[src/rtl/serial_subtractor_ctrl.sv]
// Bit-serial subtraction controller: feeds operands LSB-first to one external
// full subtractor, carries the borrow between bits and assembles the difference.
module serial_subtractor_ctrl #(
    parameter int WIDTH = 8
) (
    input  logic             clk,
    input  logic             rst_n,
    input  logic             start,
    input  logic [WIDTH-1:0] a,
    input  logic [WIDTH-1:0] b,
    input  logic             bin,
    output logic             fs_a,
    output logic             fs_b,
    output logic             fs_bin,
    input  logic             fs_d,
    input  logic             fs_bout,
    output logic             busy,
    output logic             done,
    output logic [WIDTH-1:0] diff,
    output logic             bout
);

    localparam int CW = (WIDTH > 1) ? $clog2(WIDTH) : 1;

    typedef enum logic [1:0] {
        IDLE = 2'd0,
        RUN  = 2'd1,
        DONE = 2'd2
    } state_t;

    state_t           state;
    state_t           state_nx;
    logic [WIDTH-1:0] sa;
    logic [WIDTH-1:0] sb;
    logic             brw;
    logic [CW-1:0]    cnt;
    logic             last_bit;

    assign last_bit = (cnt == CW'(WIDTH - 1));

    // NOTE: every output of this block gets a default first, so no path can infer a latch.
    always_comb begin
        state_nx = state;
        busy     = 1'b0;
        done     = 1'b0;
        fs_a     = 1'b0;
        fs_b     = 1'b0;
        fs_bin   = 1'b0;
        case (state)
            IDLE: begin
                if (start) state_nx = RUN;
            end
            RUN: begin
                busy   = 1'b1;
                fs_a   = sa[0];
                fs_b   = sb[0];
                fs_bin = brw;
                if (last_bit) state_nx = DONE;
            end
            DONE: begin
                busy     = 1'b1;
                done     = 1'b1;
                state_nx = IDLE;
            end
            default: state_nx = IDLE;
        endcase
    end

    always_ff @(posedge clk or negedge rst_n) begin
        if (!rst_n) state <= IDLE;
        else        state <= state_nx;
    end

    // NOTE: sequential state uses non-blocking assignments so every register
    // samples the pre-edge values of the others, exactly as the hardware does.
    always_ff @(posedge clk or negedge rst_n) begin
        if (!rst_n) begin
            sa   <= '0;
            sb   <= '0;
            brw  <= 1'b0;
            cnt  <= '0;
            diff <= '0;
            bout <= 1'b0;
        end else begin
            case (state)
                IDLE: begin
                    // diff/bout keep the previous result until the new one shifts in
                    if (start) begin
                        sa  <= a;
                        sb  <= b;
                        brw <= bin;
                        cnt <= '0;
                    end
                end
                RUN: begin
                    sa   <= sa >> 1;
                    sb   <= sb >> 1;
                    brw  <= fs_bout;
                    diff <= {fs_d, diff[WIDTH-1:1]};
                    cnt  <= cnt + 1'b1;
                    if (last_bit) bout <= fs_bout;
                end
                default: ;
            endcase
        end
    end

endmodule

[config.mk]
export PLATFORM = ihp-sg13g2
export DESIGN_NAME = serial_subtractor_ctrl
export DESIGN_NICKNAME = d
export VERILOG_FILES = /design/src/rtl/serial_subtractor_ctrl.sv
export SDC_FILE = /design/constraint.sdc
export NUM_CORES = 1
export LEC_CHECK = 0
export ABC_CLOCK_PERIOD_IN_PS = 1300
export BUFFER_PORTS_ARGS = -buffer_cell sg13g2_buf_2
export CORE_MARGIN = 20
export CORE_UTILIZATION = 53
export CTS_CLUSTER_SIZE = 7
export DETAILED_ROUTE_END_ITERATION = 10
export PLACE_DENSITY = 0.82
export SYNTH_ARGS = -nofsm -noshare
export SYNTH_HDL_FRONTEND = slang
export SYNTH_SLANG_ARGS = --single-unit
[constraint.sdc]
create_clock -name clk -period 1.3 [get_ports clk]
set_clock_uncertainty 0.05 [all_clocks]
set_input_delay 0.13 -clock clk [delete_from_list [all_inputs] [get_ports clk]]
set_output_delay 0.13 -clock clk [all_outputs]
set_load 0.05 [all_outputs]
== Yosys cells after proc, flatten, opt, wreduce, memory -nomap -nowiden ==
Index checks and enable logic that the tools add are counted.
Widths: inputs -> output; s select.

* Bits in registers: 31
* Output and inout port bits: 14

* $add $sub $neg: 1
* Equality and inequality tests: 5
* Mux-type cells: 16
* Reductions and logical operators: 6

{| class="wikitable"
|+ Operators by type and width
! kind !! number
|-
| $pmux 8 s2 || 2
|-
| $mux 8 || 2
|-
| $mux 1 || 6
|-
| $pmux 3 s2 || 1
|-
| $reduce_and 2->1 || 3
|-
| $mux 2 || 2
|-
| $ne 2x2->1 const B || 2
|-
| $pmux 2 s2 || 1
|-
| $add 3x1->3 const B || 1
|-
| $eq 3x3->1 const B || 1
|-
| $mux 3 || 1
|-
| $eq 2x1->1 const B || 1
|-
| $eq 2x2->1 const B || 1
|-
| $logic_not 2->1 || 1
|-
| $pmux 1 s2 || 1
|-
| $reduce_bool 2->1 || 1
|-
| $reduce_or 2->1 || 1
|}

== Depth between registers and ports, before layout ==
Gate-level depths: netlist (run 1).

* Depth in word-level cells: 3
* Mapped depth: 6
* Gate-level depth less buffers: 4

== Worst setup path after synthesis (run 1) ==
No wires, ideal clock.

* Kind: flip-flop to output port
* From: reg state[1]
* To: out busy
* Arrival time: 913 ps
* Required time: 1120 ps
* Setup slack: 207 ps
* Cell stages (with the launch flop): 4
* Path buffers: 0
* Path through: dfrbpq_1 > inv_1 > nor2_1 > nand2b_1

* Longest elaborated chain between the ends: 3

{| class="wikitable"
|+ RTL lines
! what !! line !! source
|-
| from (decl) || 31 || <nowiki>state_t state;</nowiki>
|-
| from (signal assigned) || 71 || <nowiki>else state <= state_nx;</nowiki>
|-
| $eq 2x1->1 / $eq 2x2->1 (equally long branches) || 49 || <nowiki>case (state)</nowiki>
|-
| $reduce_or 2->1 (no line) (*) || -- ||
|-
| $mux 1 (*) || 49 ||
|-
| to (decl) || 17 || <nowiki>output logic busy,</nowiki>
|}

Every way passes the cells marked *; elsewhere a longest branch is shown, timed or not.

== Worst setup path in the final report (run 1) ==
* From: reg state[0]
* To: out fs_b

* Longest elaborated chain between the ends: 2

{| class="wikitable"
|+ RTL lines
! what !! line !! source
|-
| $eq 2x1->1 || 49 ||
|-
| $mux 1 || 49 ||
|-
| to (decl) || 13 || <nowiki>output logic fs_b,</nowiki>
|}

Every way passes these cells.

==> flow_summary.json, run 1 <==
{
  "run_status": "finished clean",
  "max_stage_delay_ns": 0.28,
  "startpoint_type": "flop",
  "relSlewSlack_pct": 91.0,
  "hp-class": "input port to flop",
  "fmax_ghz": 0.856,
  "insertion_delay_ns": 0.22,
  "core_area_mm2": 0.00450,
  "htree_levels": 3,
  "final_common_cell": "mux2_1",
  "drv_fanout": 0,
  "place.gp.congestion": 0.505,
  "grt_first_pass_wirelength_mm": 6.57,
  "yosysTopAreaCellShare_pct": 57.5,
  "final.fill_count": 215,
  "cts_hold_buf": 0,
  "cts_buffers": 9,
  "worst_ir_drop_vdd_v": 0.00626,
  "endpoint_kind": "output pin",
  "drive_above_1_share_pct": 31.0,
  "critPathBufInv": 1,
  "setup_viol": 0,
  "rr_worst_depth": 4,
  "synth_cell_type_count": 20,
  "setup-tns-final_ns": 0,
  "cap_violations": 0,
  "criticalPathCategory": "flop to output pin",
  "synthCells": 106,
  "drt-total-wl_mm": 4.28,
  "yosys_warnings": 1,
  "tightest_slew_ns": 0.226,
  "required_ns": 1.12,
  "dp_hpwl_mm": 3.44,
  "hold_viol": 0,
  "io_pins": 36,
  "cts_resized": 0,
  "period_needed_ns": 1.17,
  "die_w_um": 111,
  "layout.cells.most_common_list": "mux2_1, buf_2, dfrbpq_1",
  "overflow": 0,
  "ys_ff_latch": 31,
  "drc": 0,
  "power-per-cell-area_mw_per_mm2": 1270,
  "vias": 938,
  "netlist_area_mm2": 0.00264,
  "leakage_nw": 110,
  "die_area_mm2": 0.0122,
  "timing.final.crit_share_pct": 89.9,
  "synth_area_leader_cell": "dfrbpq_1",
  "avgSynthCellArea_um2": 24.9,
  "taps": 0,
  "diodes": 0,
  "grt_usage_pct": 5.04,
  "ys_seq_area_share_pct": 57.5,
  "hold_depth": 2,
  "rows": 17,
  "syn2layout_area_growth_pct": 15.6,
  "finalPower_mw": 3.89,
  "path_clk_slew_ns": 0.04,
  "cts_tree": "built",
  "hold-worst-slack_ns": 0.0599,
  "critical_path_arrival_ns": 0.99,
  "die_h_um": 111,
  "drtPass1Iterations": 4,
  "path_delay_family": "simple AND/OR/NAND/NOR gates",
  "syn-num-nets": 128,
  "cp_cell_sequence": "nor2b_2, and2_1, buf_2",
  "cts.sinks": 31,
  "drt_iter0_markers": 55,
  "worst_path_max_delay_cell": "dfrbpq_1",
  "fin_nets": 181,
  "worstPathMaxFanout": 8,
  "postCtsSetupRepairBufs": 0,
  "grt_pass1_vias": 1012,
  "grt_max_degree": 9,
  "synthTopCellsByArea": "dfrbpq_1, mux2_1, buf_8",
  "finalMaxSlewViolations": 0,
  "wl_per_cell_um": 27.1,
  "numPortBuffers": 35,
  "crit_cells": 3,
  "antenna_found_initial": 0,
  "root_buffer": "buf_4",
  "start_util_pct": 58.7,
  "vias_per_cell": 5.94,
  "rsz0062_at_grt": "no",
  "cts.path.max_buffers": 2,
  "drt.antenna.violating_nets": 0
}
-- synth_stat cells --
library cell  instances
nor2b_1               1
mux2_2                1
nor2_1                3
inv_1                 4
and2_1                3
nor2_2                1
nand3_1               1
buf_4                 1
nand2_1               3
nand2b_2              1
dfrbpq_1             31
buf_16                1
nand4_1               1
nand2b_1              1
nor2b_2               1
buf_8                 3
a21oi_1               1
mux2_1               39
o21ai_1               6
a22oi_1               3
-- cell families after synthesis --
group           after synthesis  share of synthesized area, %
mux                          40                          27.5
flops                        31                          57.5
compound gates               10                          3.64
simple gates                 16                          5.56
buf+inv                       9                          5.77
-- metal layers --
layer	GRT usage, %	vias to the layer above	wire [µm]
Metal5	0	-	0
Metal4	0	0	60
Metal3	7.88	12	1790
Metal2	12.9	422	2430
Metal1	-	504	-
-- stage by stage --
step / util (%) / worst slack, ns / instances / area (µm²)
finish: 67.8 / 0.132 / 158 / 3050
CTS: 67.8 / 0.126 / 158 / 3050
detailed placement: 64.8 / 0.149 / 148 / 2920
floorplan: - / 0.207 / 106 / 2640
global placement: 64.8 / 0.196 / 148 / 2920
global route: 67.8 / 0.0725 / 158 / 3050
-- worst paths after layout --
check / start / endpoint / slack, ns
min in group asynchronous: rst_n / diff[6] / 0.10
min: fs_d / diff[7] / 0.06
max reg2reg: state[0] / sb[5] / 0.16
max: state[0] / fs_b / 0.13
min reg2reg: brw / brw / 0.27
max in group asynchronous: rst_n / sa[6] / 0.80
-- state kept, by name (all words and copies together) (netlist names) --
| register | cells |
|---|---|
| diff | 8 |
| sa | 8 |
| sb | 8 |
| cnt | 3 |
| state | 2 |
| bout | 1 |
| brw | 1 |
-- area by class of cell --
type	count	area, µm²	share of cell area, %
clock buffers	9	131	4.28
clock inverters	1	5.44	0.178
inverters	4	21.8	0.713
multi-input cells	66	971	31.8
flip-flops and latches	31	1520	49.7
repair buffers	47	406	13.3
-- where the power goes --
part	internal, mW	switching, mW	total (mW)
clock network	0.254	0.209	0.463
registers	1.87	0.175	2.04
logic	0.687	0.697	1.38
Note: power is estimated with default switching activity, not from simulation.
==> run 2: changes to the inputs <==
--- a/config.mk
+++ b/config.mk
@@ -5,13 +5,13 @@
 export SDC_FILE = /design/constraint.sdc
 export NUM_CORES = 1
 export LEC_CHECK = 0
-export ABC_CLOCK_PERIOD_IN_PS = 1300
+export ABC_CLOCK_PERIOD_IN_PS = 1000
 export BUFFER_PORTS_ARGS = -buffer_cell sg13g2_buf_2
 export CORE_MARGIN = 20
-export CORE_UTILIZATION = 53
+export CORE_UTILIZATION = 48
 export CTS_CLUSTER_SIZE = 7
 export DETAILED_ROUTE_END_ITERATION = 10
-export PLACE_DENSITY = 0.82
+export PLACE_DENSITY = 0.78
 export SYNTH_ARGS = -nofsm -noshare
 export SYNTH_HDL_FRONTEND = slang
 export SYNTH_SLANG_ARGS = --single-unit
==> constraint.sdc (replaced) <==
create_clock -name clk -period 1 [get_ports clk]
set_clock_uncertainty 0.05 [all_clocks]
set_input_delay 0.1 -clock clk [delete_from_list [all_inputs] [get_ports clk]]
set_output_delay 0.1 -clock clk [all_outputs]
set_load 0.05 [all_outputs]
==> run 2 against run 1 <==
Combinational power up 53%. Cell area up 5.8%. Non-clock buffer count up 9. Critical path type unchanged. Highest routed layer unchanged. Largest power group unchanged. Setup slack worse by 0.13 ns. Total power up 38%.
==> flow_summary.json, run 2 (synthesis gave the netlist of run 1 again) <==
{
  "run_status": "finished clean",
  "layout.cells.most_common_list": "mux2_1, buf_2, dfrbpq_1",
  "setup_viol": 0,
  "reg_top3": "diff x8, sa x8, sb x8",
  "final_common_cell": "mux2_1",
  "worstHoldStart": "fs_d",
  "grt_pass1_vias": 1074,
  "die_h_um": 114,
  "switching_share_pct": 27.5,
  "rows": 18,
  "drc": 0,
  "grt_usage_pct": 5.10,
  "taps": 0,
  "drtPass1Iterations": 4,
  "p_int_mw": 3.89,
  "drv_fanout": 0,
  "required_ns": 0.85,
  "wl_metal4_um": 63,
  "drive_above_1_share_pct": 35.3,
  "highest_layer": "Metal4",
  "syn2layout_area_growth_pct": 22.3,
  "die_w_um": 114,
  "cts_hold_buf": 0,
  "worstPathMaxFanout": 5,
  "drt_iter0_markers": 46,
  "numPortBuffers": 35,
  "drt.antenna.violating_nets": 0,
  "vias": 980,
  "critical_path_arrival_ns": 0.85,
  "period_needed_ns": 0.998,
  "vias_per_cell": 5.87,
  "place.gp.congestion": 0.502,
  "antenna_found_initial": 0,
  "criticalPathCategory": "flop to output pin",
  "cts.sinks": 31,
  "startpoint_type": "flop",
  "setup-tns-final_ns": 0,
  "pwr-share-comb_pct": 39.3,
  "relSlewSlack_pct": 91.1,
  "switchingPower_mw": 1.47,
  "finalMaxSlewViolations": 0,
  "dp_hpwl_mm": 3.37,
  "wl_per_cell_um": 26.4,
  "cts.path.max_buffers": 2,
  "cp-startpoint": "state[0]",
  "overflow": 0,
  "power-per-cell-area_mw_per_mm2": 1660,
  "metal2_length_mm": 2.42,
  "cts_buffers": 9,
  "cap_violations": 0,
  "core_area_mm2": 0.00503,
  "timing.final.crit_share_pct": 99.8,
  "hold_viol": 0,
  "regToRegStartpoint": "state[0]",
  "seqPwrFrac_pct": 49.4,
  "cts_tree": "built",
  "leakage_nw": 135,
  "die_area_mm2": 0.0130,
  "grt_first_pass_wirelength_mm": 6.86,
  "tightest_slew_ns": 0.223,
  "fmax_ghz": 1.00,
  "grt_max_degree": 9,
  "clkPwrFrac_pct": 11.2,
  "start_util_pct": 52.5,
  "fin_nets": 190,
  "fin_util_pct": 64.2,
  "rsz0062_at_grt": "yes",
  "drt-total-wl_mm": 4.41,
  "hp-class": "input port to flop",
  "endpoint_kind": "output pin",
  "path_clk_slew_ns": 0.04,
  "io_pins": 36,
  "diodes": 0,
  "wl_metal3_mm": 1.93,
  "htree_levels": 3,
  "insertion_delay_ns": 0.21,
  "worst_ir_drop_vdd_v": 0.00669,
  "root_buffer": "buf_4"
}
==> run 2: cell count changes in the layout (fill, tap and decap cells not counted), sizes merged <==
cell | previous run | this run
buf | 56 | 65
==> run 2: final timing paths <==
kind / depth (start not counted) / endpoint / slack, ns
worst max-delay path: 4 / fs_a / 0.002
worst min-delay path: 2 / diff[7] / 0.03
worst max register to register: 5 / bout / 0.01
worst min register to register: 2 / sa[7] / 0.27
max in group asynchronous: 2 / diff[2] / 0.53
min in group asynchronous: 1 / cnt[0] / 0.07
==> run 2: final cells by class <==
type	count	area, µm²
Fill cell	246	1800
Sequential cell	31	1520
Multi-Input combinational cell	66	974
Timing Repair Buffer	56	577
Clock buffer	9	131
Inverter	4	21.8
Clock inverter	1	5.44
==> run 2: layer usage <==
metal	vias to the layer above	global-route usage [%]
Metal5	-	0
Metal4	0	0
Metal3	19	8.23
Metal2	438	12.7
Metal1	523	-
==> run 2: what timing repair did <==
action                                  4_1_cts  5_1_grt
resized for setup                             7        7
endpoints found under the setup margin        6       22
pin swaps                                     0        1
setup buffers                                 3        4
endpoints found under the hold margin         0        0
==> run 2: metrics by stage <==
step           hold WS [ns]  cells  setup WS, ns  power, mW  instance area, µm²
3_5_place_dp          0.248    150      0.000588       4.57                2960
6_report             0.0325    167       0.00181       5.37                3230
2_1_floorplan         0.147    106        0.0629       4.20                2650
3_3_place_gp          0.243    150        0.0273       4.51                2960
4_1_cts              0.0281    163       0.00396       5.29                3160
5_1_grt              0.0138    167       -0.0540       5.61                3230
==> run 2: power by group through the flow <==
stage	Clock, mW	Sequential [mW]	Combinational, mW
floorplan	0	2.91	1.30
CTS	0.611	2.66	2.02
detailed placement	0	2.68	1.90
finish	0.603	2.65	2.11
global route	0.657	2.71	2.25
global placement	0	2.65	1.86
==> run 2: critical path: stages, from the launching register on <==
cell and delay [ns]:
dfrbpq_2 0.20, nor2b_2 0.14, buf_8 0.10, and2_1 0.10, buf_8 0.09
